[config.mk]
export PLATFORM = ihp-sg13g2
export DESIGN_NAME = motor_phase_deadtime_driver
export DESIGN_NICKNAME = d
export VERILOG_FILES = /design/src/rtl/motor_phase_deadtime_driver.sv
export SDC_FILE = /design/constraint.sdc
export NUM_CORES = 1
export LEC_CHECK = 0
export ABC_AREA = 1
export BUFFER_PORTS_ARGS = -buffer_cell sg13g2_buf_4
export CAP_MARGIN = 10
export CORE_MARGIN = 22
export CORE_UTILIZATION = 40
export DETAILED_ROUTE_END_ITERATION = 12
export PLACE_DENSITY = 0.62
export SLEW_MARGIN = 20
export SYNTH_ARGS = -nofsm -noshare
export SYNTH_HDL_FRONTEND = slang
export SYNTH_SLANG_ARGS = --single-unit
[constraint.sdc]
create_clock -name clk -period 1.6 [get_ports clk]
set_input_delay 0.4 -clock clk [delete_from_list [all_inputs] [get_ports clk]]
set_output_delay 0.4 -clock clk [all_outputs]
set_load 0.03 [all_outputs]
[src/rtl/motor_phase_deadtime_driver.sv]
// Per-phase half-bridge gate command generator with dead-time insertion,
// latched fault shutdown, global enable and illegal-command flagging.
//
// state  | meaning
// OFF    | both switches off; off_cnt counts cycles spent off
// LO     | low-side switch on (nLinO=0)
// HI     | high-side switch on (HinO=1)
module motor_phase_deadtime_driver #(
   parameter int PHASES = 3,
   parameter int DT_W   = 8
) (
   input  logic                  clk,
   input  logic                  nRst,
   input  logic                  enI,
   input  logic                  faultI,
   input  logic                  faultClrI,
   input  logic [DT_W-1:0]       deadI,
   input  logic [2*PHASES-1:0]   down1_up2i,
   output logic [PHASES-1:0]     HinO,
   output logic [PHASES-1:0]     nLinO,
   output logic                  faultO,
   output logic [PHASES-1:0]     illegalO
);

   // State codes equal the command codes they serve, so a command compares directly.
   localparam logic [1:0] ST_OFF = 2'd0;
   localparam logic [1:0] ST_LO  = 2'd1;
   localparam logic [1:0] ST_HI  = 2'd2;

   logic            go;
   logic [DT_W-1:0] dead_eff;
   logic [DT_W-1:0] dead_m1;
   logic [1:0]      cmd       [PHASES];
   logic [1:0]      state     [PHASES];
   logic [1:0]      state_nxt [PHASES];
   logic [DT_W-1:0] off_cnt   [PHASES];

   assign go       = enI & ~faultI & ~faultO;
   assign dead_eff = (deadI == '0) ? DT_W'(1) : deadI;
   assign dead_m1  = dead_eff - DT_W'(1);

   always_comb begin
      for (int p = 0; p < PHASES; p++) begin
         cmd[p]       = down1_up2i[2*p +: 2];
         state_nxt[p] = state[p];
         case (state[p])
            ST_OFF: begin
               if (go && (off_cnt[p] >= dead_m1) && (cmd[p] == ST_HI || cmd[p] == ST_LO))
                  state_nxt[p] = cmd[p];
            end
            ST_HI, ST_LO: begin
               // Any departure from the current side goes through OFF first.
               if (!go || (cmd[p] != state[p]))
                  state_nxt[p] = ST_OFF;
            end
            default: state_nxt[p] = ST_OFF;
         endcase
      end
   end

   always_ff @(posedge clk or negedge nRst) begin
      if (!nRst) begin
         faultO   <= 1'b0;
         HinO     <= '0;
         nLinO    <= '1;
         illegalO <= '0;
         for (int p = 0; p < PHASES; p++) begin
            state[p]   <= ST_OFF;
            off_cnt[p] <= '0;
         end
      end else begin
         faultO <= faultI | (faultO & ~faultClrI);
         for (int p = 0; p < PHASES; p++) begin
            state[p]    <= state_nxt[p];
            HinO[p]     <= (state_nxt[p] == ST_HI);
            nLinO[p]    <= (state_nxt[p] != ST_LO);
            illegalO[p] <= (cmd[p] == 2'd3);
            if ((state_nxt[p] != ST_OFF) || (state[p] != ST_OFF))
               off_cnt[p] <= '0;
            else if (off_cnt[p] != {DT_W{1'b1}})
               off_cnt[p] <= off_cnt[p] + DT_W'(1);
         end
      end
   end

endmodule

==> results of run 1 <==
sequential cells by signal, indices dropped and copies added, names as in the netlist:
| register | cells |
|---|---|
| off_cnt | 24 |
| state | 5 |
| illegalO | 3 |
| nLinO | 3 |
| HinO | 1 |
| faultO | 1 |
through the flow:
step           worst slack (ps)  total power, W  instances  util [%]
2_1_floorplan              85.8         0.00247        303         -
3_3_place_gp               -160         0.00268        363      48.1
3_5_place_dp               -209         0.00269        363      48.1
4_1_cts                    36.3         0.00313        375      49.6
5_1_grt                   -88.8         0.00348        378      52.3
6_report                   38.6         0.00328        378      52.3
worst register-to-register path, stage delays in order (launching register included):
cell and delay [ps]:
dfrbpq_1 220, inv_1 60, nor2_1 40, nand3_1 40, nor2_1 50, nand2_1 60, nor2_1 60, nor2_1 90
inv_1 60, nor2_1 100, nand2_1 100, o21ai_1 110, o21ai_1 90, nor3_2 90
timing repair:
| item | 4_1_cts | 5_1_grt |
|---|---|---|
| setup endpoints to repair | 0 | 32 |
| hold buffers | 0 | 0 |
| gates resized for setup | 0 | 42 |
| setup buffers | 0 | 3 |
power breakdown:
part	switching, W	internal, W
clock	0.000224	0.000212
sequential	0.000149	0.00166
combinational	0.000519	0.000511
cells in the final DEF, fill, tap and decap left out:
cell      instances
a21oi_2           3
buf_2             2
nor2b_1           1
and2_1            4
nand2b_2          1
inv_2             1
and3_1            4
buf_4            36
nor2b_2           1
buf_8             4
nor4_2            2
buf_1            32
nand2_2          27
dfrbpq_1         37
nand2b_1          4
nor3_2           15
nand3_1          11
nor2_1           33
nor3_1           12
a21oi_1           7
nor2_2            4
nand2_1          51
nand4_1           3
xor2_1            2
buf_16            1
a22oi_1           6
o21ai_1          13
xnor2_1          12
inv_1            49
worst max path at each step:
| stage | from | to | slack, ps | depth (start not counted) |
|---|---|---|---|---|
| finish | deadI[2] | off_cnt[23] | 40 | 19 |
| CTS | deadI[3] | off_cnt[18] | 40 | 20 |
| global placement | deadI[3] | off_cnt[4] | -160 | 19 |
| detailed placement | deadI[3] | off_cnt[19] | -210 | 20 |
| global route | deadI[2] | state[0] | -90 | 19 |
| floorplan | deadI[1] | off_cnt[10] | 90 | 14 |
synth_stat cells:
master    count  share of area [%]
nor2b_1       1               0.23
a22oi_1       6                1.6
nor4_2        2                1.1
nor2b_2       1               0.32
nand2_2      11                3.0
nand4_1       3               0.81
inv_1        47                6.3
nand2b_1      4               0.90
nor2_1       35                6.3
nand3_1      11                2.5
and3_1        4                1.3
xor2_1        2               0.72
nor3_1       27                6.1
buf_1         3               0.54
and2_1        4               0.90
o21ai_1      13                2.9
xnor2_1      12                4.3
a21oi_1      10                2.3
nand2b_2      1               0.36
nand2_1      67                 12
dfrbpq_1     37                 45
nor2_2        2               0.54
final cells by class:
| class | count | share of cell area (%) |
|---|---|---|
| Clock inverter | 3 | 0.318 |
| Clock buffer | 9 | 2.55 |
| Sequential cell | 37 | 35.3 |
| Multi-Input combinational cell | 216 | 41.5 |
| Inverter | 47 | 5.02 |
| Timing Repair Buffer | 66 | 15.2 |
cells by family after synthesis:
| family | count (synthesis) | share of synthesized area (%) |
|---|---|---|
| and+or+nand+nor | 173 | 36.3 |
| buffers and inverters | 50 | 6.89 |
| DFF | 37 | 45.0 |
| AOI/OAI and AO/OA | 29 | 6.79 |
| xor gates and xnor gates | 14 | 5.04 |
layer usage:
layer   vias up  share of wire [%]  routed length (um)
Metal1     1144                  -                   -
Metal2      827                 57                4380
Metal3       18                 41                3190
Metal4        2                1.6                 124
Metal5        -               0.38                  29
==> flow_summary.ini, run 1 <==
[outcome]
status = complete, no violations

[clock_network]
clkSlewWorstSetupHoldPaths_ps = 40
tritoncts = built
insertion_delay_ps = 230
cts_htree_levels = 3
root_buffer = buf_4
clk_path_buf_depth = 2
clock-sinks = 37
tritoncts.num_buffers = 9

[finish]
fin_area_um2 = 5130
multiInputGateArea_um2 = 2130
layout.nets = 396
fillers = 593
drive_above_1_share_pct = 25.7
ff_latch_area_um2 = 1810
antenna_cells = 0
area_delta_synth_final_pct = 27.3

[die]
dieWidth_um = 144
die_area_um2 = 20800
ios = 29
rows = 26
initial_core_util_pct = 41.1
nWellTaps = 0
die_y_um = 144
core-area_um2 = 9810

[worst_hold_path]
worstHoldPathCells = 2
hp-class = flop to flop
hold_path_end = faultO
min-delay-start = faultO

[worst_setup_path]
worstReg2RegEnd = off_cnt[21]
worst_path_max_delay_cell = nand2_2
critPathBufInv = 3
path_cells = buf_16 > nor2_2 > nand2_2 > nor2_2 > buf_2 > nor3_2 > nor2b_1 > buf_4 > nor2_2 > a21oi_2 > nand2_2 > nand2_2 > nand2_2 > nand2_2 > nand2_2 > nand2_2 > nand3_1 > nand2_2 > nor3_2
crit_path_max_incr_delay_ps = 150
setup.worst_path.start_class = input pin
crit_type = input pin to flop
reg2reg_slack_ps = 280
reg2reg_depth = 13
critPathMostFrequentCell = nand2_2
required_ps = 1710
arrival_ps = 1670
cp_max_fo = 8
regToRegStartpoint = off_cnt[18]
end_kind = flop
critPathTopFamily = simple AND/OR/NAND/NOR gates

[detailed_routing]
routedWlPerCell_um = 20.4
avgViaCountPerCell = 5.27
routed_wl_mm = 7.73
vias = 1991
ant_nets = 0
drc = 0
detail_route.iter0.violations = 97
first_pass_iters = 4

[sta]
relSlewSlack_pct = 91.0
skew_ps = 7.81
whs_ps = 312
finalHoldViolCount = 0
drv_slew = 0
worst_pin_slew_ps = 226
rsz0062_at_grt = yes
setup_viol = 0
fin_crit_sh_pct = 97.6
drv_fanout = 0
finalCriticalPeriod_ps = 1560
fin_setup_tns_ps = 0
clock.fmax_ghz = 0.640

[synth]
syn_nets = 322
ys_seq_area_share_pct = 45.0
ys_seq_elements = 37
ys_types = 22
synthCells = 303
yosys_warnings = 1
netlist_area_um2 = 4030
syn_avg_cell_area_um2 = 13.3

[global_route]
grt.busiest_layer = Metal2
overflow = 0
grt_pass1_wl_mm = 12.2
grt_max_degree = 9
grt_antenna_before_repair = 0
metal2_usage_pct = 13.0
grt_util_metal3_pct = 8.09
grt_usage_pct = 5.12
gr-usage-metal4_pct = 0
grt_pass1_vias = 2093

[place]
dp_hpwl_mm = 5.90
io_buffers = 28
place.gp.congestion = 0.490
postPlaceCellArea_um2 = 4720

[power]
powerDensity_nw_per_um2 = 639
power.leakage_nw = 316
peakVddDrop_v = 0.00901

[run]
drv_cap = 0
Power figures use the tool's default switching activity.
==> run 2, diff against run 1 <==
Settings changed: CORE_MARGIN 22 to not set, CORE_UTILIZATION 40 to 52, PLACE_DENSITY 0.62 to 0.77.
==> run 2 against run 1 <==
  * Design area decreased by 0.53%
  * Maximum frequency decreased by 0.69%
  * Global-route usage increased by 1.6 points
  * Largest cell class unchanged
  * First-iteration DRC count increased by 28%
  * Die area decreased by 27%
  * Final cell count decreased by 0.26%
  * Critical path type unchanged
  * Critical path depth decreased by 3
  * Non-clock buffer count decreased by 1
==> flow_summary.ini, run 2 (synthesis results as in run 1) <==
[finish]
fin_area_um2 = 5100
antenna_cells = 0
largest_register_ff_count = 24
mostFrequentLayoutCells = nand2_1, inv_1, dfrbpq_1, nor2_1, buf_4
layout.nets = 395
area_delta_synth_final_pct = 26.6
final_common_cell = nand2_1
reg_top3 = off_cnt: 24 flops, state: 5 flops
regMostFlops = off_cnt
fillers = 358
drive_above_1_share_pct = 24.1

[power]
p_sw_share_pct = 26.8
p_clk_share_pct = 13.2
combPwrFrac_pct = 30.4
intPower_w = 0.00235
switchingPower_w = 0.000861
peakVddDrop_v = 0.00511
powerDensity_nw_per_um2 = 630
seqPwrFrac_pct = 56.4
power.leakage_nw = 169

[die]
die_area_um2 = 15100
initial_core_util_pct = 55.5
nWellTaps = 0
die_y_um = 123
ios = 29
rows = 22
core-area_um2 = 7260
dieWidth_um = 123

[worst_setup_path]
crit_type = input pin to flop
worst_path_max_delay_cell = nand2_2
cp_max_fo = 8
regToRegStartpoint = off_cnt[18]
worstReg2RegEnd = off_cnt[20]
reg2reg_slack_ps = 290
path_cells = buf_16 > nor2_2 > nand2_2 > nor2_2 > nor2b_2 > nand2b_2 > buf_1 > o21ai_1 > nand2_2 > buf_1 > a22oi_1 > nand2_2 > nand2_2 > nand3_1 > nand2_2 > nor3_2
critPathMostFrequentCell = nand2_2
reg2reg_depth = 12
arrival_ps = 1680
required_ps = 1710
setup.worst_path.start_class = input pin
end_kind = flop
crit_path_max_incr_delay_ps = 140

[detailed_routing]
avgViaCountPerCell = 5.32
routedWlPerCell_um = 19.2
ant_nets = 0
detail_route.iter0.violations = 124
vias = 2005
drc = 0
first_pass_iters = 4
routed_wl_mm = 7.24

[clock_network]
insertion_delay_ps = 230
clk_path_buf_depth = 2
tritoncts.num_buffers = 9
clock-sinks = 37
tritoncts = built
hold_buffers = 0
clkSlewWorstSetupHoldPaths_ps = 40
cts_htree_levels = 3
root_buffer = buf_4

[global_route]
grt_max_degree = 9
grt_usage_pct = 6.70
grt_pass1_vias = 2062
grt_pass1_wl_mm = 11.8
grt_antenna_before_repair = 0
overflow = 0

[sta]
finalCriticalPeriod_ps = 1570
relSlewSlack_pct = 91.1
clock.fmax_ghz = 0.636
rsz0062_at_grt = yes
drv_slew = 0
fin_crit_sh_pct = 98.3
drv_fanout = 0
worst_pin_slew_ps = 223
setup_viol = 0
whs_ps = 334
finalHoldViolCount = 0
skew_ps = 7.99

[run]
drv_cap = 0

[worst_hold_path]
hold_path_end = faultO
min-delay-start = faultO
worstHoldPathCells = 2
hp-class = flop to flop

[place]
place.gp.congestion = 0.490
postPlaceCellArea_um2 = 4700
dp_hpwl_mm = 5.61
io_buffers = 28

[outcome]
status = complete, no violations
## run 2: cell types whose count changed in the layout (fill, tap and decap cells not counted)
cell     before  now
inv_4         0    1
nor3_1       12   19
a21oi_2       3    0
buf_8         4    9
buf_4        36   30
inv_1        49   46
a21oi_1       7   10
buf_1        32   28
nor3_2       15    8
nand2_2      27   25
nand2_1      51   53
inv_2         1    3
buf_2         2    6
## run 2: worst max-delay path by stage
stage,slack [ps],depth (start not counted),end,start
2_1_floorplan,90,14,off_cnt[10],deadI[1]
3_3_place_gp,-160,21,off_cnt[7],deadI[5]
3_5_place_dp,-230,21,off_cnt[7],deadI[5]
4_1_cts,8,21,off_cnt[22],deadI[5]
5_1_grt,-60,18,off_cnt[18],deadI[1]
6_report,30,16,off_cnt[18],deadI[1]
## run 2: worst max-delay path: cells and delay by family
kind                   cells  cell delay, ps
AO/OA/AOI/OAI              2             220
buffers and inverters      3             230
AND/OR/NAND/NOR           11             830
## run 2: cell type report
cell class | instances | area, um^2 | share of cell area, %
Inverter | 47 | 267 | 5.23
Clock buffer | 9 | 131 | 2.56
Multi-Input combinational cell | 216 | 2060 | 40.3
Clock inverter | 3 | 16.3 | 0.320
Sequential cell | 37 | 1810 | 35.5
Timing Repair Buffer | 65 | 820 | 16.1
## run 2: repair_timing
action                                  4_1_cts  5_1_grt
endpoints found under the setup margin        0       30
setup buffers                                 0        5
gates resized for setup                       0       39
## run 2: power groups by stage
stage,registers (W),logic [W],clock network [W]
3_5_place_dp,0.00183,0.000865,0
3_3_place_gp,0.00182,0.000845,0
2_1_floorplan,0.00179,0.000678,0
6_report,0.00181,0.000976,0.000424
5_1_grt,0.00184,0.00109,0.000471
4_1_cts,0.00181,0.000877,0.000432
## run 2: metal layers
layer	global-route usage, %	vias up	routed length [um]
Metal1	-	1132	-
Metal2	17.6	851	4160
Metal3	10.1	22	2940
Metal4	0	0	137
Metal5	0	-	0
## run 2: metrics by stage
| stage | instances | util, % | TNS (ps) | worst slack (ps) | power, W |
|---|---|---|---|---|---|
| 4_1_cts | 372 | 66.8 | 0 | 8.31 | 0.00312 |
| 2_1_floorplan | 303 | - | 0 | 85.8 | 0.00247 |
| 3_5_place_dp | 360 | 64.7 | -5780 | -230 | 0.00269 |
| 5_1_grt | 377 | 70.2 | -861 | -64.5 | 0.00340 |
| 6_report | 377 | 70.2 | 0 | 27.7 | 0.00321 |
| 3_3_place_gp | 360 | 64.7 | -4270 | -162 | 0.00267 |
==> run 3, diff against run 2 <==
Settings changed: CORE_UTILIZATION 52 to 30, PLACE_DENSITY 0.77 to 0.49.
==> run 3 against run 2 <==
  * Die area increased by 50%
  * Largest power group unchanged
  * Worst hold slack lost 24 ps
  * Via count is 2.1% lower
  * Maximum frequency shrank 0.63%
  * Critical path type unchanged
  * Wire length rose by 4.7%
  * Largest cell class unchanged
  * Combinational power up 14%
  * Clock skew is 2.5 ps lower
  * First-iteration DRC count is 23% lower
  * Core utilization down 30 points
  * Critical path depth up 3
==> flow_summary.ini, run 3 (synthesis results as in run 1) <==
[worst_setup_path]
crit_type = input pin to flop
cp_max_fo = 8
end_kind = flop
required_ps = 1710
arrival_ps = 1690
setup.worst_path.start_class = input pin

[worst_hold_path]
hp-class = flop to flop

[die]
core-area_um2 = 13100
nWellTaps = 0
ios = 29
dieWidth_um = 151
die_y_um = 151
initial_core_util_pct = 30.8
rows = 30
die_area_um2 = 22800

[outcome]
status = complete, no violations

[finish]
regMostFlops = off_cnt
antenna_cells = 0
multiInputGateArea_um2 = 2230
mostFrequentLayoutCells = inv_1, nand2_1, dfrbpq_1, buf_4, nand2_2
area_delta_synth_final_pct = 30.4
drive_above_1_share_pct = 32.2
layout.nets = 394
final_common_cell = inv_1
fillers = 862
largest_register_ff_count = 24
ff_latch_area_um2 = 1810
reg_top3 = off_cnt: 24 flops, state: 5 flops

[power]
finalPower_w = 0.00336
p_sw_share_pct = 27.5
power.leakage_nw = 512
peakVddDrop_v = 0.00669
intPower_w = 0.00243
seqPwrFrac_pct = 54.2
powerDensity_nw_per_um2 = 639
switchingPower_w = 0.000924
combPwrFrac_pct = 33.0
p_clk_share_pct = 12.8

[sta]
rsz0062_at_grt = yes
drv_fanout = 0
skew_ps = 5.54
setup_viol = 0
whs_ps = 310
fin_ws_ps = 17.7
drv_slew = 0
fin_crit_sh_pct = 98.9
finalHoldViolCount = 0
relSlewSlack_pct = 90.3
finalCriticalPeriod_ps = 1580
worst_pin_slew_ps = 243
clock.fmax_ghz = 0.632

[detailed_routing]
routed_wl_mm = 7.58
vias = 1962
ant_nets = 0
detail_route.iter0.violations = 96
avgViaCountPerCell = 5.22
first_pass_iters = 4
routedWlPerCell_um = 20.1
drc = 0

[global_route]
grt_pass1_wl_mm = 12.0
grt_usage_pct = 4.72
grt_pass1_vias = 2020
grt_max_degree = 9
overflow = 0
grt_antenna_before_repair = 0

[clock_network]
clk_path_buf_depth = 2
hold_buffers = 0
cts_htree_levels = 3
clkSlewWorstSetupHoldPaths_ps = 40
tritoncts.num_buffers = 9
tritoncts = built
clock-sinks = 37
root_buffer = buf_4
insertion_delay_ps = 230

[place]
io_buffers = 28
place.gp.congestion = 0.475
dp_hpwl_mm = 5.92
place_ws_ps = -264

[run]
drv_cap = 0
==> run 3: cell count changes in the layout (fill, tap and decap cells not counted), moves of 6 or more <==
| cell | before | now |
|---|---|---|
| nor3_1 | 19 | 4 |
| nor3_2 | 8 | 23 |
| nand2_1 | 53 | 44 |
| nand2_2 | 25 | 34 |
| a21oi_1 | 10 | 4 |
| a21oi_2 | 0 | 6 |
| buf_4 | 30 | 36 |
==> run 3: path summary, 6_finish.rpt <==
path	from	endpoint	slack, ps	cells after the start
worst min register to register	faultO	faultO	310	2
worst max register to register	off_cnt[18]	off_cnt[21]	280	13
max in group asynchronous	nRst	off_cnt[9]	910	2
worst max-delay path	deadI[3]	off_cnt[3]	20	19
worst min-delay path	faultO	faultO	310	2
min in group asynchronous	nRst	state[5]	390	1
==> run 3: metrics by stage <==
step	area [um^2]	std cells	TNS, ps	utilization [%]
final	5260	376	0	40.2
after global routing	5260	376	-1290	40.2
after CTS	4830	370	0	37.0
after detailed placement	4680	358	-7720	35.9
after global placement	4680	358	-8020	35.9
after floorplan	4030	303	0	-
==> run 3: metal layers <==
metal	vias up	wire length (um)	global-route usage, %
Metal5	-	0	0
Metal4	0	136	0
Metal2	806	4240	11.6
Metal1	1134	-	-
Metal3	22	3200	7.69
==> run 3: worst max-delay path: stages <==
cell and delay, ps:
buf_4 60, nor2_1 80, nand2_2 80, nor2_2 80, buf_2 90, nor3_2 40
nor2b_1 60, buf_4 120, nor2_2 40, a21oi_2 60, nand2_2 50, nand2_2 30
nand2_2 50, nand2_2 40, nand2_2 40, nand2_2 40, nand3_1 110, nand2_2 150
nor3_2 60
==> run 3: repair_timing <==
action                     in CTS  in global routing
setup endpoints to repair      16                 31
setup buffers                   0                  6
pin swaps                       0                 12
resized for setup               1                 64
==> run 3: cell type report <==
type	instances	share of cell area, %
multi-input combinational	216	42.5
sequential	37	34.5
timing repair buffer	64	15.3
inverter	47	4.90
clock buffer	9	2.49
clock inverter	3	0.311
==> run 3: power groups by stage <==
stage | registers [W] | logic [W] | clock network (W)
floorplan | 0.00179 | 0.000678 | 0
global placement | 0.00183 | 0.000865 | 0
detailed placement | 0.00183 | 0.000869 | 0
CTS | 0.00182 | 0.000870 | 0.000446
global route | 0.00186 | 0.00123 | 0.000484
finish | 0.00182 | 0.00111 | 0.000430
